## src/rtl/gate_bist_ctrl_if.sv

```systemverilog
// Control/result bundle between a gate BIST sequencer and the test logic that drives it.
// The gate output under test also travels on this bundle.
interface gate_bist_ctrl_if #(
   parameter int N_IN = 2
);
   logic            start;
   logic            abort;
   logic            gate_y;
   logic [N_IN-1:0] vec_out;
   logic            busy;
   logic            done;
   logic            pass;
   logic [N_IN:0]   err_count;
   logic            fail_valid;
   logic [N_IN-1:0] fail_vec;

   modport master (
      output start, abort, gate_y,
      input  vec_out, busy, done, pass, err_count, fail_valid, fail_vec
   );

   modport slave (
      input  start, abort, gate_y,
      output vec_out, busy, done, pass, err_count, fail_valid, fail_vec
   );
endinterface

```

## src/rtl/gate_bist_ctrl.sv

```systemverilog
// Exhaustive BIST sequencer for one combinational gate: steps every input vector,
// waits SETTLE cycles, samples gate_y against EXPECT and records the outcome.
module gate_bist_ctrl #(
   parameter int                      N_IN   = 2,
   parameter int                      SETTLE = 2,
   parameter logic [(1<<N_IN)-1:0]    EXPECT = 4'b1000
) (
   input logic              clk,
   input logic              rst_n,
   gate_bist_ctrl_if.slave  bus
);
   localparam int CW = (SETTLE > 1) ? $clog2(SETTLE) : 1;
   localparam logic [CW-1:0] CNT_LAST = CW'(SETTLE - 1);

   typedef enum logic [1:0] {
      S_IDLE,
      S_SETTLE,
      S_SAMPLE
   } state_t;

   state_t          r_state, w_state;
   logic [N_IN-1:0] r_idx, w_idx;
   logic [CW-1:0]   r_cnt, w_cnt;
   logic [N_IN-1:0] r_vec, w_vec;
   logic            r_busy, w_busy;
   logic            r_done, w_done;
   logic            r_pass, w_pass;
   logic [N_IN:0]   r_err, w_err;
   logic            r_fvalid, w_fvalid;
   logic [N_IN-1:0] r_fvec, w_fvec;
   logic            w_miss;

   always_ff @(posedge clk or negedge rst_n) begin
      if (!rst_n) begin
         r_state  <= S_IDLE;
         r_idx    <= '0;
         r_cnt    <= '0;
         r_vec    <= '0;
         r_busy   <= 1'b0;
         r_done   <= 1'b0;
         r_pass   <= 1'b0;
         r_err    <= '0;
         r_fvalid <= 1'b0;
         r_fvec   <= '0;
      end else begin
         r_state  <= w_state;
         r_idx    <= w_idx;
         r_cnt    <= w_cnt;
         r_vec    <= w_vec;
         r_busy   <= w_busy;
         r_done   <= w_done;
         r_pass   <= w_pass;
         r_err    <= w_err;
         r_fvalid <= w_fvalid;
         r_fvec   <= w_fvec;
      end
   end

   always_comb begin
      w_state  = r_state;
      w_idx    = r_idx;
      w_cnt    = r_cnt;
      w_vec    = r_vec;
      w_busy   = r_busy;
      w_done   = 1'b0;
      w_pass   = r_pass;
      w_err    = r_err;
      w_fvalid = r_fvalid;
      w_fvec   = r_fvec;
      w_miss   = (bus.gate_y != EXPECT[r_idx]);

      // abort outranks settle/sample work but leaves partial results visible
      if (r_busy && bus.abort) begin
         w_state = S_IDLE;
         w_busy  = 1'b0;
         w_vec   = '0;
      end else begin
         case (r_state)
            S_IDLE: begin
               if (bus.start) begin
                  w_idx    = '0;
                  w_vec    = '0;
                  w_cnt    = '0;
                  w_err    = '0;
                  w_fvalid = 1'b0;
                  w_fvec   = '0;
                  w_busy   = 1'b1;
                  w_state  = S_SETTLE;
               end
            end
            S_SETTLE: begin
               w_cnt = r_cnt + 1'b1;
               if (r_cnt == CNT_LAST) w_state = S_SAMPLE;
            end
            S_SAMPLE: begin
               if (w_miss) begin
                  w_err = r_err + 1'b1;
                  if (!r_fvalid) begin
                     w_fvalid = 1'b1;
                     w_fvec   = r_idx;
                  end
               end
               if (r_idx != '1) begin
                  w_idx   = r_idx + 1'b1;
                  w_vec   = r_idx + 1'b1;
                  w_cnt   = '0;
                  w_state = S_SETTLE;
               end else begin
                  // pass reflects the error total including this last sample
                  w_done  = 1'b1;
                  w_busy  = 1'b0;
                  w_pass  = (w_err == '0);
                  w_vec   = '0;
                  w_state = S_IDLE;
               end
            end
            default: w_state = S_IDLE;
         endcase
      end
   end

   assign bus.vec_out    = r_vec;
   assign bus.busy       = r_busy;
   assign bus.done       = r_done;
   assign bus.pass       = r_pass;
   assign bus.err_count  = r_err;
   assign bus.fail_valid = r_fvalid;
   assign bus.fail_vec   = r_fvec;
endmodule

```

## src/flat_wrapper.sv

```systemverilog
// flat-port wrapper written by rule: the top's interface ports become plain ports
module gate_bist_ctrl_flat 
#(
   parameter int                      N_IN   = 2,
   parameter int                      SETTLE = 2,
   parameter logic [(1<<N_IN)-1:0]    EXPECT = 4'b1000
)
  (clk, rst_n, bus_start, bus_abort, bus_gate_y, bus_vec_out, bus_busy, bus_done, bus_pass, bus_err_count, bus_fail_valid, bus_fail_vec);
  gate_bist_ctrl_if #(.N_IN(N_IN)) bus_i ();
  input logic clk;
  input logic rst_n;
  input wire logic [$bits(bus_i.start)-1:0] bus_start;
  input wire logic [$bits(bus_i.abort)-1:0] bus_abort;
  input wire logic [$bits(bus_i.gate_y)-1:0] bus_gate_y;
  output wire logic [$bits(bus_i.vec_out)-1:0] bus_vec_out;
  output wire logic [$bits(bus_i.busy)-1:0] bus_busy;
  output wire logic [$bits(bus_i.done)-1:0] bus_done;
  output wire logic [$bits(bus_i.pass)-1:0] bus_pass;
  output wire logic [$bits(bus_i.err_count)-1:0] bus_err_count;
  output wire logic [$bits(bus_i.fail_valid)-1:0] bus_fail_valid;
  output wire logic [$bits(bus_i.fail_vec)-1:0] bus_fail_vec;
  assign bus_i.start = bus_start;
  assign bus_i.abort = bus_abort;
  assign bus_i.gate_y = bus_gate_y;
  assign bus_vec_out = bus_i.vec_out;
  assign bus_busy = bus_i.busy;
  assign bus_done = bus_i.done;
  assign bus_pass = bus_i.pass;
  assign bus_err_count = bus_i.err_count;
  assign bus_fail_valid = bus_i.fail_valid;
  assign bus_fail_vec = bus_i.fail_vec;
  gate_bist_ctrl #(.N_IN(N_IN), .SETTLE(SETTLE), .EXPECT(EXPECT)) u_core (.clk(clk), .rst_n(rst_n), .bus(bus_i));
endmodule
```

## config.mk

```make
export PLATFORM = asap7
export DESIGN_NAME = gate_bist_ctrl_flat
export DESIGN_NICKNAME = d
export VERILOG_FILES = /design/src/rtl/gate_bist_ctrl_if.sv /design/src/rtl/gate_bist_ctrl.sv /design/src/flat_wrapper.sv
export SDC_FILE = /design/constraint.sdc
export NUM_CORES = 1
export LEC_CHECK = 0
export BUFFER_PORTS_ARGS = -buffer_cell BUFx2_ASAP7_75t_R
export CAP_MARGIN = 20
export CORE_AREA = 1 1 5.9 6.1
export CORNER = BC
export DETAILED_ROUTE_END_ITERATION = 7
export DIE_AREA = 0 0 6.9 7.1
export PLACE_DENSITY = 0.82
export SETUP_SLACK_MARGIN = 20.0
export SYNTH_ARGS = -nofsm -noshare
export SYNTH_HDL_FRONTEND = slang
export SYNTH_SLANG_ARGS = --single-unit
export TNS_END_PERCENT = 50
```

## constraint.sdc

```tcl
# times in ps, capacitances in fF
create_clock -name clk -period 260 [get_ports clk]
set_input_delay 13 -clock clk [delete_from_list [all_inputs] [get_ports clk]]
set_output_delay 13 -clock clk [all_outputs]
set_load 2 [all_outputs]
```

## asap7_excerpts/config.mk

```make
# Some lines of asap7/config.mk
# A value set with ?= is a default, which the design's own settings replace.
export DONT_USE_CELLS          = *x1p*_ASAP7* *xp*_ASAP7*
export DONT_USE_CELLS          += SDF* ICG*
export PLACE_DENSITY ?= 0.60
export MIN_ROUTING_LAYER       ?= M2
export MIN_CLK_ROUTING_LAYER   ?= M4
export MAX_ROUTING_LAYER       ?= M7
```

## asap7_excerpts/tech.lef

```lef
# Some lines of asap7/lef/asap7_tech_1x_201209.lef
LAYER M1
  TYPE ROUTING ;
  DIRECTION VERTICAL ;
  PITCH 0.036 ;
  WIDTH 0.018 ;
END M1
LAYER M2
  TYPE ROUTING ;
  DIRECTION HORIZONTAL ;
  WIDTH 0.018 ;
  PITCH 0.045 0.036 ;
END M2
LAYER M3
  TYPE ROUTING ;
  DIRECTION VERTICAL ;
  PITCH 0.036 ;
  WIDTH 0.018 ;
END M3
LAYER M4
  TYPE ROUTING ;
  DIRECTION HORIZONTAL ;
  PITCH 0.048 ;
  WIDTH 0.024 ;
END M4
LAYER M5
  TYPE ROUTING ;
  DIRECTION VERTICAL ;
  PITCH 0.048 ;
  WIDTH 0.024 ;
END M5
LAYER M6
  TYPE ROUTING ;
  DIRECTION HORIZONTAL ;
  PITCH 0.064 ;
  WIDTH 0.032 ;
END M6
LAYER M7
  TYPE ROUTING ;
  DIRECTION VERTICAL ;
  PITCH 0.064 ;
  WIDTH 0.032 ;
  TYPE ROUTING ;
  DIRECTION VERTICAL ;
END M7
# Some lines of asap7/lef/asap7sc7p5t_28_R_1x_220121a.lef
SITE asap7sc7p5t
  CLASS CORE ;
  SIZE 0.054 BY 0.270 ;
END asap7sc7p5t
```

## asap7_excerpts/setRC.tcl

```tcl
# Some lines of asap7/setRC.tcl
# Resistance in kohm and capacitance in fF, per um of wire. Final timing uses extracted values instead.
set_layer_rc -layer M2 -resistance 4.62311E-02 -capacitance 1.84542E-01
set_layer_rc -layer M3 -resistance 3.63251E-02 -capacitance 1.53955E-01
set_layer_rc -layer M4 -resistance 2.03083E-02 -capacitance 1.89434E-01
set_layer_rc -layer M5 -resistance 1.93005E-02 -capacitance 1.71593E-01
set_layer_rc -layer M6 -resistance 1.18619E-02 -capacitance 1.76146E-01
set_layer_rc -layer M7 -resistance 1.25311E-02 -capacitance 1.47030E-01
set_wire_rc -signal -resistance 3.23151E-02 -capacitance 1.73323E-01
set_wire_rc -clock -resistance 5.13971E-02 -capacitance 1.44549E-01
```

## asap7_excerpts/cells.lib

```liberty
/* Parts of the Liberty data used for synthesis and timing (excerpt, values as in the source).
   Cells: for some kinds of gate, the type with the most instances after synthesis of run 1. Some
   cells of the worst setup path after synthesis of run 1 are included. Some of that path's arcs
   have their delay table, in full. Where several tables fit an arc's edges, the slowest sets its
   delay; tables that set no delay on this path are left out. Further tables are examples, with
   their first few index points only. All files have the units and conditions of the first. Other
   cells, attributes and tables are omitted. */
/* asap7/lib/NLDM/asap7sc7p5t_AO_RVT_FF_nldm_211120.lib.gz */
library (asap7sc7p5t_AO_RVT_FF_nldm_211120) {
  delay_model : table_lookup;
  capacitive_load_unit (1,ff);
  leakage_power_unit : "1pW";
  time_unit : "1ps";
  voltage_unit : "1V";
  nom_temperature : 0;
  nom_voltage : 0.77;
  operating_conditions (PVT_0P77V_0C) {
    process : 1;
    temperature : 0;
    voltage : 0.77;
  }
  lu_table_template (delay_template_7x7_x1) {
    variable_1 : input_net_transition;
    variable_2 : total_output_net_capacitance;
  }
  power_lut_template (power_template_7x7_x1) {
    variable_1 : input_transition_time;
    variable_2 : total_output_net_capacitance;
  }
  cell (AO21x1_ASAP7_75t_R) {
    area : 0.08748;
    leakage_power () {
      value : 82.0151;
    }
    pin (Y) {
      direction : output;
      function : "(A1 * A2) + (B)";
      internal_power () {
        related_pin : "B";
        when : "(!A1 * !A2)";
        rise_power (power_template_7x7_x1) {
          index_1 ("5, 10");
          index_2 ("0.72, 1.44");
          values ( \
            "0.124563, 0.130423", \
            "0.118582, 0.123404" \
          );
        }
      }
    }
    pin (A1) {
      direction : input;
      capacitance : 0.620008;
    }
    pin (A2) {
      direction : input;
      capacitance : 0.634173;
    }
    pin (B) {
      direction : input;
      capacitance : 0.634463;
    }
  }
  cell (AO32x2_ASAP7_75t_R) {
    area : 0.13122;
    pin (Y) {
      direction : output;
      function : "(A1 * A2 * A3) + (B1 * B2)";
      timing () {
        related_pin : "B1";
        timing_sense : positive_unate;
        timing_type : combinational;
        when : "(A1 * A2 * !A3 * B2)";
        cell_rise (delay_template_7x7_x1) {
          index_1 ("5, 10, 20, 40, 80, 160, 320");
          index_2 ("1.44, 2.88, 5.76, 11.52, 23.04, 46.08, 92.16");
          values ( \
            "20.9609, 24.0668, 29.1333, 37.7408, 53.4885, 84.0006, 144.688", \
            "22.4405, 25.5606, 30.5724, 39.2864, 54.9541, 85.5202, 146.243", \
            "25.3464, 28.4376, 33.4839, 42.0992, 57.8535, 88.376, 149.074", \
            "30.4069, 33.5523, 38.6468, 47.3031, 63.0406, 93.5743, 154.261", \
            "37.3266, 40.5936, 45.8214, 54.5964, 70.5234, 101.091, 161.728", \
            "46.2582, 49.7705, 55.274, 64.2043, 80.173, 110.89, 171.794", \
            "57.2332, 61.213, 67.2221, 76.6478, 92.905, 123.48, 184.184" \
          );
        }
      }
    }
    pin (A1) {
      direction : input;
      capacitance : 0.561922;
    }
    pin (A2) {
      direction : input;
      capacitance : 0.469544;
    }
    pin (A3) {
      direction : input;
      capacitance : 0.517215;
    }
    pin (B1) {
      direction : input;
      capacitance : 0.487359;
    }
    pin (B2) {
      direction : input;
      capacitance : 0.443631;
    }
  }
}
/* asap7/lib/NLDM/asap7sc7p5t_INVBUF_RVT_FF_nldm_220122.lib.gz */
library (asap7sc7p5t_INVBUF_RVT_FF_nldm_211120) {
  cell (INVx1_ASAP7_75t_R) {
    area : 0.04374;
    leakage_power () {
      value : 32.6162;
    }
    pin (Y) {
      direction : output;
      function : "!A";
    }
    pin (A) {
      direction : input;
      capacitance : 0.683716;
    }
  }
}
/* asap7/lib/NLDM/asap7sc7p5t_OA_RVT_FF_nldm_211120.lib.gz */
library (asap7sc7p5t_OA_RVT_FF_nldm_211120) {
  cell (OA211x2_ASAP7_75t_R) {
    area : 0.11664;
    leakage_power () {
      value : 109.87;
    }
    pin (Y) {
      direction : output;
      function : "(A1 * B * C) + (A2 * B * C)";
    }
    pin (A1) {
      direction : input;
      capacitance : 0.541166;
    }
    pin (A2) {
      direction : input;
      capacitance : 0.570419;
    }
    pin (B) {
      direction : input;
      capacitance : 0.437017;
    }
    pin (C) {
      direction : input;
      capacitance : 0.447261;
    }
  }
}
/* asap7/lib/NLDM/asap7sc7p5t_SIMPLE_RVT_FF_nldm_211120.lib.gz */
library (asap7sc7p5t_SIMPLE_RVT_FF_nldm_250407) {
  cell (NOR2x1_ASAP7_75t_R) {
    area : 0.08748;
    cell_leakage_power : 45.8729;
    leakage_power () {
      value : 45.8729;
    }
    pin (Y) {
      direction : output;
      function : "(!A * !B)";
    }
    pin (A) {
      direction : input;
      capacitance : 1.08944;
    }
    pin (B) {
      direction : input;
      capacitance : 1.10419;
    }
  }
}
/* asap7/lib/NLDM/asap7sc7p5t_SEQ_RVT_FF_nldm_220123.lib */
library (asap7sc7p5t_SEQ_RVT_FF_nldm_220123) {
  lu_table_template (delay_template_7x7) {
    variable_1 : input_net_transition;
    variable_2 : total_output_net_capacitance;
  }
  power_lut_template (passive_power_template_7x1) {
    variable_1 : input_transition_time;
  }
  cell (DFFASRHQNx1_ASAP7_75t_R) {
    area : 0.37908;
    leakage_power () {
      value : 190.671;
    }
    pin (QN) {
      direction : output;
      function : "IQN";
      timing () {
        related_pin : "CLK";
        timing_sense : non_unate;
        timing_type : rising_edge;
        cell_fall (delay_template_7x7) {
          index_1 ("5, 10, 20, 40, 80, 160, 320");
          index_2 ("0.72, 1.44, 2.88, 5.76, 11.52, 23.04, 46.08");
          values ( \
            "36.5224, 40.4407, 46.7566, 56.3899, 71.9257, 99.6584, 153.253", \
            "38.0546, 41.9779, 48.2945, 57.9249, 73.4601, 101.169, 154.744", \
            "40.8568, 44.7739, 51.0991, 60.73, 76.2625, 103.966, 157.508", \
            "45.0069, 48.9207, 55.2367, 64.8754, 80.4174, 108.155, 161.747", \
            "50.5199, 54.4289, 60.7485, 70.3828, 85.9414, 113.695, 167.257", \
            "57.7569, 61.6462, 67.9493, 77.5765, 93.1119, 120.851, 174.49", \
            "66.8251, 70.6945, 76.9778, 86.5942, 102.135, 129.85, 183.41" \
          );
        }
      }
    }
    pin (CLK) {
      direction : input;
      capacitance : 0.503152;
      internal_power () {
        when : "(!D * !RESETN * !SETN * !QN)";
        rise_power (passive_power_template_7x1) {
          index_1 ("5, 10");
          values ( \
            "0.3345, 0.32966" \
          );
        }
      }
    }
    pin (D) {
      direction : input;
      capacitance : 0.623429;
    }
    pin (RESETN) {
      direction : input;
      capacitance : 0.802909;
    }
    pin (SETN) {
      direction : input;
      capacitance : 1.16446;
    }
    ff (IQN,IQNN) {
      clear : "!SETN";
      clocked_on : "CLK";
      next_state : "!D";
      preset : "!RESETN";
    }
  }
}
```

Cells and area after synthesis of run 1, for the excerpt's cell types
{"lib_cell": "INVx1", "count": 17, "total_area_um2": 0.744}
{"lib_cell": "DFFASRHQNx1", "count": 16, "total_area_um2": 6.065}
{"lib_cell": "AO21x1", "count": 11, "total_area_um2": 0.962}
{"lib_cell": "NOR2x1", "count": 5, "total_area_um2": 0.437}
{"lib_cell": "OA211x2", "count": 4, "total_area_um2": 0.467}
{"lib_cell": "AO32x2", "count": 2, "total_area_um2": 0.262}
{"lib_cell": "other types (23)", "count": 43, "total_area_um2": 4.680}
{"lib_cell": "total", "count": 98, "total_area_um2": 13.618}

Worst setup path after synthesis of run 1, arc by arc
No wires, ideal clock.
{"block": "synth_path_start", "path_kind": "register to register", "launch_clk_at_ps": 0.0}
{"lib_cell": "DFFASRHQNx1", "arc": "CLK->QN", "edges": "rise->fall", "input_slew_ps": 0.0, "fanout": 1, "output_load_fF": 1.33, "cell_delay_ps": 38.3}
{"lib_cell": "BUFx6f", "arc": "A->Y", "edges": "fall->fall", "input_slew_ps": 18.3, "fanout": 8, "output_load_fF": 6.22, "cell_delay_ps": 17.8}
{"lib_cell": "OR3x2", "arc": "B->Y", "edges": "fall->fall", "input_slew_ps": 9.0, "fanout": 3, "output_load_fF": 3.43, "cell_delay_ps": 28.6}
{"lib_cell": "NAND2x2", "arc": "B->Y", "edges": "fall->rise", "input_slew_ps": 15.3, "fanout": 5, "output_load_fF": 3.40, "cell_delay_ps": 12.4}
{"lib_cell": "AND5x2", "arc": "E->Y", "edges": "rise->rise", "input_slew_ps": 17.6, "fanout": 2, "output_load_fF": 0.97, "cell_delay_ps": 30.1}
{"lib_cell": "AO32x2", "arc": "B1->Y", "edges": "rise->rise", "input_slew_ps": 11.2, "fanout": 1, "output_load_fF": 0.62, "cell_delay_ps": 21.0}
{"block": "synth_capture", "arrival_time_ps": 148.1, "t_required_ps": 245.2, "setup_slack_ps": 97.0}

==> results of run 1 <==
per-stage QoR:
step / worst slack [ps] / instances / hold WS, ps / cell area (um2) / utilization
3_5_place_dp: 78.28 / 159 / 19.25 / 15.78 / 0.6679
6_report: 73.53 / 165 / 6.636 / 16.32 / 0.6907
2_1_floorplan: 97.03 / 113 / -3.904 / 14.27 / -
3_3_place_gp: 80.88 / 159 / 18.87 / 15.78 / 0.6679
5_1_grt: 71.53 / 165 / 5.907 / 16.32 / 0.6907
4_1_cts: 75.69 / 165 / 6.432 / 16.32 / 0.6907
power by group:
group	total (mW)	internal (mW)	switching, mW
Sequential	0.137	0.103	0.0339
Combinational	0.168	0.0831	0.0850
Clock	0.0618	0.0328	0.0290
Total	0.367	0.219	0.148
cell families after synthesis:
group,share of synthesized area
and+or+nand+nor,0.1916
other,0.003212
buffers and inverters,0.1135
DFF,0.4454
xor gates and xnor gates,0.01178
AOI/OAI and AO/OA,0.2345
synth_stat cells, types with 2 or more instances:
cell / count
AND2x2: 4
AND3x1: 4
AND4x1: 2
AO21x1: 11
AO32x1: 3
AO32x2: 2
AOI21x1: 3
BUFx6f: 3
DFFASRHQNx1: 16
INVx1: 17
NOR2x1: 5
OA211x2: 4
OA21x2: 4
OR2x2: 2
OR3x1: 4
registers in the layout (all words and copies together), names as in the netlist:
signal / flops
u_core.r_state: 2
u_core.bus.done: 1
u_core.bus.pass: 1
u_core.bus.err_count: 3
u_core.bus.fail_valid: 1
u_core.bus.busy: 1
u_core.bus.fail_vec: 2
u_core.bus.vec_out: 2
u_core.r_cnt: 1
u_core.r_idx: 2
layout by cell type, fill, tap and decap left out, types with 2 or more instances in the layout:
cell,instances
BUFx2,20
OA21x2,4
TIEHIx1,16
AO21x1,11
OR3x1,4
INVx1,17
OA211x2,4
AOI21x1,3
AND3x1,4
AND4x1,2
AO32x2,2
AND2x2,4
DFFASRHQNx1,16
OR2x2,2
AO32x1,3
NOR2x1,5
worst min-delay path by stage:
stage,startpoint,end,slack [ps]
4_1_cts,rst_n,u_core.r_idx[1],6
3_3_place_gp,rst_n,u_core.bus.err_count[0],19
2_1_floorplan,rst_n,u_core.bus.busy,-4
6_report,rst_n,u_core.bus.err_count[2],7
3_5_place_dp,rst_n,u_core.bus.err_count[2],19
5_1_grt,rst_n,u_core.r_idx[1],6
layout make-up:
| class | count | share of cell area |
|---|---|---|
| sequential | 16 | 0.3718 |
| clock buffer | 4 | 0.02413 |
| multi-input combinational | 57 | 0.3655 |
| inverter | 19 | 0.05541 |
| tie | 16 | 0.04290 |
| timing repair buffer | 17 | 0.07596 |
| tap | 36 | 0.06434 |
metal layers:
metal,vias to the layer above,routed length (um)
M3,72,113
M5,0,9
M7,-,0
M1,380,-
M6,0,0
M4,11,24
M2,532,80
critical path: cells and delay by family (launching register included):
kind | cells | cell delay, ps
AO/OA/AOI/OAI | 2 | 74
buffers and inverters | 1 | 15
flip-flops | 1 | 71
AND/OR/NAND/NOR | 1 | 21
==> flow_summary.toml, run 1 <==
[cts]
cts.sinks = 16
htree_levels = 1
clockBufferDepth = 2
cts_hold_buf = 2
numCtsBuffers = 3
cts_tree = "built"
clk_pin_slew_ps = 21
cts_resized = 0
cts-root-buf = "BUFx2"
clock_latency_ps = 32
postCtsSetupRepairBufs = 0

[global_routing]
grt_use_m2 = 0.1239
top_usage_layer = "M2"
grt_first_pass_wirelength_um = 368
grtUsagem4 = 0.01836
grt_max_degree = 17
grt_usage = 0.05930
grt_overflow = 0
grtUsagem3 = 0.1192
first_global_vias = 887

[floorplan]
fp.dieW_um = 6.900
initial_utilization = 0.5765
die_y_um = 7.100
rows = 18
dieArea_um2 = 48.99
io_pins = 16
core_um2 = 23.62

[layout]
regArea_um2 = 6.065
multi_input_comb_area_um2 = 5.963
diodes = 0
nets = 135
drive_gt1_frac = 0.3333
fillers = 129
synthToLayoutAreaGrowth_pct = 19.80

[critical_path]
setup.worst_path.end_class = "flop"
path_cells = "INVx5 > OA211x2 > OA211x2 > OR3x1"
r2r-end = "u_core.bus.err_count[2]"
reg2regPathDepth = 4
regToRegSetupSlack_ps = 74
worst_ep_required_time_ps = 288
arrival_ps = 215
critPathKind = "reg2reg"
critPathSlowestCell = "DFFASRHQNx1"
crit_end = "u_core.bus.err_count[2]"
start_kind = "flop"
rr_startpoint = "u_core.r_state[1]"
crit_fanout = 12
cpPeakStageDelay_ps = 71
cp_common_cell = "OA211x2"
setup.worst_path.start = "u_core.r_state[1]"

[sta]
setup_viol = 0
slew_viol_final = 0
finClkSkew_ps = 2.466
hold_violations = 0
rsz0062_at_grt = "no"
layout_min_cycle_time_ps = 186.5
slew_headroom = 0.7835
finalCritPeriodShare = 0.7172
fin_setup_tns_ps = 0
fmax_mhz = 5363
worst_pin_slew_ps = 69.27

[job]
cap_viol_max_count = 0

[power_and_ir_drop]
ir_worst_vdd_mv = 8.483
power_density_mw_per_mm2 = 22500
power.total_mw = 0.3671
p_leak_nw = 7.424

[synthesis]
synth_top_area_cell = "DFFASRHQNx1"
synthFlopType = "DFFASRHQNx1"
synthArstFlopShare = 1.000
avgSynthCellArea_um2 = 0.1390
ys_warn_count = 1
synth_seq_area_share = 0.4454
synth_cell_types = 29
synth_area_leaders = "DFFASRHQNx1, AO21x1, INVx1"
netlist_area_um2 = 13.62
synth_top_area_frac = 0.4454
synth_cells = 98
ys_ff_latch = 16

[route]
detail_route.wl_per_cell_um = 1.382
vias_per_cell = 6.030
dr.pass1.iters = 2
wl_um = 228
drt_iter0_drc = 23
postRouteAntennaNets = 0
drc = 0
via_count = 995

[placed_design]
io_buffer_count = 15
hpwl_um = 177.5
place_congestion = 0.5011

[status]
status = "finished, final reports clean"

[worst_hold_path]
hold_path_class = "in2async"
No activity file was read; power rests on OpenSTA's default activity.
==> inputs of run 2 (changes only) <==
--- a/config.mk
+++ b/config.mk
@@ -7,11 +7,11 @@
 export LEC_CHECK = 0
 export BUFFER_PORTS_ARGS = -buffer_cell BUFx2_ASAP7_75t_R
 export CAP_MARGIN = 20
-export CORE_AREA = 1 1 5.9 6.1
+export CORE_AREA = 1 1 6.4 6.6
 export CORNER = BC
 export DETAILED_ROUTE_END_ITERATION = 7
-export DIE_AREA = 0 0 6.9 7.1
-export PLACE_DENSITY = 0.82
+export DIE_AREA = 0 0 7.4 7.6
+export PLACE_DENSITY = 0.73
 export SETUP_SLACK_MARGIN = 20.0
 export SYNTH_ARGS = -nofsm -noshare
 export SYNTH_HDL_FRONTEND = slang
==> constraint.sdc (replaced) <==
# times in ps, capacitances in fF
create_clock -name clk -period 151 [get_ports clk]
set_input_delay 7.55 -clock clk [delete_from_list [all_inputs] [get_ports clk]]
set_output_delay 7.55 -clock clk [all_outputs]
set_load 2 [all_outputs]
==> flow_summary.toml, run 2 (synthesis gave the netlist of run 1 again) <==
[status]
status = "finished, violations left"
violations = "negative hold slack"

[sta]
setup_slack_ps = 0.6676
worst_pin_slew_ps = 51.34
layout_min_cycle_time_ps = 150.3
rsz0062_at_grt = "yes"
hold_violations = 1
finalCritPeriodShare = 0.9956
slew_viol_final = 0
setup_viol = 0
fmax_mhz = 6652
hold-worst-slack_ps = -0.1676
finClkSkew_ps = 2.080
slew_headroom = 0.8396

[floorplan]
die_y_um = 7.600
initial_utilization = 0.4717
dieArea_um2 = 56.24
rows = 20
fp.dieW_um = 7.400
core_um2 = 28.87
io_pins = 16

[cts]
cts.sinks = 16
clockBufferDepth = 2
clk_pin_slew_ps = 20
cts-root-buf = "BUFx2"
htree_levels = 1
cts_tree = "built"
clock_latency_ps = 32
numCtsBuffers = 3

[layout]
diodes = 0
fillers = 165
drive_gt1_frac = 0.4527
largest_register_ff_count = 3
synthToLayoutAreaGrowth_pct = 36.83
layout_common_cells = "BUFx2, INVx1, DFFASRHQNx1, TIEHIx1, BUFx3"
fin_cells = 188
fin_util = 0.6455
nets = 155
fin_area_um2 = 18.63
layout_commonest_cell = "BUFx2"

[route]
dr_wl_m4_um = 25
drt_iter0_drc = 25
postRouteAntennaNets = 0
detail_route.wl_per_cell_um = 1.399
vias_per_cell = 5.622
m2Wirelength_um = 91
via_count = 1057
wl_m3_um = 136
dr.pass1.iters = 4
drc = 0
wl_um = 263

[placed_design]
io_buffer_count = 15
place_congestion = 0.4682
placed_cells = 176
dpl_cell_area_um2 = 17.18
hpwl_um = 197.3
place_worst_setup_slack_ps = -3.757

[critical_path]
rr_startpoint = "u_core.r_state[1]"
setup.worst_path.end_class = "flop"
arrival_ps = 171
worst_ep_required_time_ps = 172
start_kind = "flop"
critPathKind = "reg2reg"
reg2regPathDepth = 6
crit_fanout = 5
r2r-end = "u_core.bus.err_count[0]"
regToRegSetupSlack_ps = 0.7

[power_and_ir_drop]
p_clk_frac = 0.101
power_density_mw_per_mm2 = 39710
pwr-share-seq = 0.288
p_int_mw = 0.4520
ir_worst_vdd_mv = 19.94
switchingPower_mw = 0.2880
pwr-share-comb = 0.610
power.total_mw = 0.7400
p_leak_nw = 10.22
p_sw_frac = 0.3892

[job]
cap_viol_max_count = 0

[worst_hold_path]
hold_path_class = "in2reg"
whs_endpoint = "u_core.bus.vec_out[1]"
holdCritStartpoint = "bus_abort"
min_path_cells = 3

[global_routing]
grt_overflow = 0
grt_usage = 0.06044
grt_first_pass_wirelength_um = 430
grt_max_degree = 17
first_global_vias = 1023
[run 2: worst max-delay path by stage]
stage	start	endpoint	slack [ps]	cells after the start
final	u_core.r_state[1]	u_core.bus.err_count[0]	0.7	6
after global routing	u_core.r_state[1]	u_core.bus.err_count[0]	-3	6
after CTS	u_core.bus.busy	u_core.bus.fail_vec[1]	-1	4
after detailed placement	u_core.r_idx[1]	u_core.bus.fail_vec[1]	-4	4
after global placement	u_core.r_idx[1]	u_core.bus.fail_vec[1]	-3	4
after floorplan	u_core.r_state[1]	u_core.bus.pass	-8	6
[run 2: power groups by stage]
stage / combinational, mW / clock, mW / sequential (mW)
after global placement: 0.374 / 0 / 0.219
after global routing: 0.470 / 0.0815 / 0.216
after CTS: 0.426 / 0.0765 / 0.216
final: 0.451 / 0.0751 / 0.213
after detailed placement: 0.374 / 0 / 0.220
after floorplan: 0.292 / 0 / 0.215
[run 2: layout make-up]
class	count	area, um2	area share
Multi-Input combinational cell	58	6.226	0.3341
Sequential cell	16	6.065	0.3255
Timing Repair Buffer	36	3.324	0.1784
Tap cell	40	1.166	0.06260
Inverter	19	0.9331	0.05008
Tie cell	16	0.6998	0.03756
Clock buffer	3	0.2187	0.01174
[run 2: what timing repair did]
item,4_1_cts,5_1_grt
hold buffers,2,0
endpoints found under the hold margin,16,0
cloned,1,0
pin swaps,10,9
setup buffers,3,3
endpoints found under the setup margin,16,18
gates resized for setup,10,3
[run 2: routing by layer]
| metal | global-route usage | vias up | part of all wire |
|---|---|---|---|
| M3 | 0.1268 | 61 | 0.52 |
| M4 | 0.02335 | 11 | 0.095 |
| M2 | 0.1227 | 563 | 0.35 |
| M1 | - | 422 | - |
| M6 | 0 | 0 | 0 |
| M7 | 0 | - | 0 |
| M5 | 0.02242 | 0 | 0.030 |
[run 2: critical path, cell delays in order (launching register included)]
cell and delay (ps):
DFFASRHQNx1 45, BUFx6f 19, INVx6 6, OA211x2 24, BUFx3 16, AND3x1 18, AO21x1 12
[run 2: stage by stage]
stage	setup TNS (ps)	hold slack, ps
2_1_floorplan	-23.57	-9.354
3_3_place_gp	-4.906	14.27
3_5_place_dp	-12.18	14.26
4_1_cts	-4.747	2.592
5_1_grt	-8.173	0.6768
6_report	0	-0.1676
==> inputs of run 3 (changes only) <==
--- a/config.mk
+++ b/config.mk
@@ -5,13 +5,14 @@
 export SDC_FILE = /design/constraint.sdc
 export NUM_CORES = 1
 export LEC_CHECK = 0
-export BUFFER_PORTS_ARGS = -buffer_cell BUFx2_ASAP7_75t_R
+export BUFFER_PORTS_ARGS = -buffer_cell BUFx4_ASAP7_75t_R
 export CAP_MARGIN = 20
 export CORE_AREA = 1 1 6.4 6.6
 export CORNER = BC
 export DETAILED_ROUTE_END_ITERATION = 7
 export DIE_AREA = 0 0 7.4 7.6
 export PLACE_DENSITY = 0.73
+export REMOVE_ABC_BUFFERS = 1
 export SETUP_SLACK_MARGIN = 20.0
 export SYNTH_ARGS = -nofsm -noshare
 export SYNTH_HDL_FRONTEND = slang
==> flow_summary.toml, run 3 (synthesis gave the netlist of run 1 again) <==
[critical_path]
setup.worst_path.end_class = "flop"
critPathKind = "reg2reg"
cpPeakStageDelay_ps = 47
worst_ep_required_time_ps = 170
regToRegSetupSlack_ps = -2
cp_num_buf_inv = 2
cp_common_cell = "BUFx3"
path_cells = "BUFx3 > OAI21x1 > NAND2x2 > BUFx3 > AND3x1 > AO21x1"
arrival_ps = 173
reg2regPathDepth = 6
cp_top_family = "flip-flops"
start_kind = "flop"
critPathSlowestCell = "DFFASRHQNx1"
rr_startpoint = "u_core.r_idx[1]"
r2r-end = "u_core.bus.err_count[0]"
crit_fanout = 4

[route]
wl_m3_um = 149
postRouteAntennaNets = 0
dr_wl_m4_um = 28
wl_um = 291
drt_iter0_drc = 27
via_count = 1146
drc = 0
dr.pass1.iters = 3
vias_per_cell = 6.096
detail_route.wl_per_cell_um = 1.548
m2Wirelength_um = 101

[cts]
cts.sinks = 16
cts-root-buf = "BUFx2"
clockBufferDepth = 2
clock_latency_ps = 33
numCtsBuffers = 3
htree_levels = 1
cts_tree = "built"
clk_pin_slew_ps = 22

[layout]
layout_common_cells = "DFFASRHQNx1, TIEHIx1, INVx1"
drive_gt1_frac = 0.4730
fin_cells = 188
nets = 154
largest_register_ff_count = 3
synthToLayoutAreaGrowth_pct = 41.97
diodes = 0
fin_util = 0.6697

[sta]
setup_viol = 4
slew_headroom = 0.8373
fmax_mhz = 6521
rsz0062_at_grt = "yes"
layout_min_cycle_time_ps = 153.4
finalCritPeriodShare = 1.016
setup_slack_ps = -2.359
slew_viol_final = 0
finClkSkew_ps = 3.311
worst_pin_slew_ps = 52.07
hold_violations = 0

[power_and_ir_drop]
p_sw_frac = 0.3767
p_int_mw = 0.5062
p_clk_frac = 0.134
switchingPower_mw = 0.3059
power.total_mw = 0.8122
pwr-share-comb = 0.603
power_density_mw_per_mm2 = 42010
pwr-share-seq = 0.264
ir_worst_vdd_mv = 18.44
p_leak_nw = 10.84

[placed_design]
place_worst_setup_slack_ps = -3.261
hpwl_um = 201.4
place_congestion = 0.4805
placed_cells = 177
io_buffer_count = 15

[floorplan]
rows = 20
io_pins = 16
die_y_um = 7.600
core_um2 = 28.87
dieArea_um2 = 56.24
initial_utilization = 0.4717
fp.dieW_um = 7.400

[global_routing]
grt_first_pass_wirelength_um = 462
first_global_vias = 1041
grt_overflow = 0
grt_max_degree = 17
grt_usage = 0.06588

[status]
status = "finished, violations left"
violations = "negative setup slack"

[worst_hold_path]
hold_path_class = "in2async"

[job]
cap_viol_max_count = 0
-- run 3: worst register-to-register path: stages, from the launching register on --
cell and delay, ps:
DFFASRHQNx1 47, BUFx3 17, OAI21x1 12, NAND2x2 16, BUFx3 16, AND3x1 19
AO21x1 13
-- run 3: per-stage QoR --
step                setup TNS [ps]  cell area, um2  hold WS (ps)
finish                      -5.421           19.33         4.700
CTS                         -1.582           19.03         5.562
global placement            -2.526           17.67         17.15
global route                -20.50           19.33         5.855
detailed placement          -9.152           17.67         17.02
floorplan                   -110.8           13.63        -9.354
-- run 3: layout make-up --
type,count,area (um2)
inverters,19,0.9477
clock buffers,4,0.3937
repair buffers,35,3.718
multi-input cells,58,6.342
well taps,40,1.166
flip-flops and latches,16,6.065
tie cells,16,0.6998
fillers,150,9.535
-- run 3: metal layers --
layer,vias to the layer above,share of wire,track usage
M7,-,0,0
M6,0,0,0
M5,0,0.038,0.02765
M4,9,0.096,0.01479
M3,74,0.51,0.1329
M2,642,0.35,0.1476
M1,421,-,-
-- run 3: how the worst max path moves through the flow --
stage,depth (start not counted),slack [ps],from,to
after floorplan,4,-21,u_core.r_idx[1],u_core.bus.fail_vec[1]
after global placement,5,-1,u_core.r_idx[1],u_core.bus.fail_vec[1]
after detailed placement,5,-3,u_core.r_idx[1],u_core.bus.fail_vec[1]
after CTS,6,-2,u_core.r_idx[1],u_core.bus.pass
after global routing,6,-5,u_core.r_idx[1],u_core.bus.err_count[0]
final,6,-2,u_core.r_idx[1],u_core.bus.err_count[0]
-- run 3: power by group through the flow --
stage / sequential [mW] / combinational [mW] / clock [mW]
floorplan: 0.233 / 0.237 / 0
global placement: 0.214 / 0.410 / 0
detailed placement: 0.215 / 0.413 / 0
CTS: 0.213 / 0.463 / 0.110
global route: 0.217 / 0.505 / 0.114
finish: 0.214 / 0.489 / 0.109
-- run 3: what timing repair did --
| action | 4_1_cts | 5_1_grt |
|---|---|---|
| pin swaps | 18 | 12 |
| endpoints found under the setup margin | 18 | 20 |
| resized for setup | 11 | 8 |
| cloned | 1 | 0 |
| endpoints found under the hold margin | 16 | 0 |
| setup buffers | 3 | 1 |
| hold buffers | 2 | 0 |
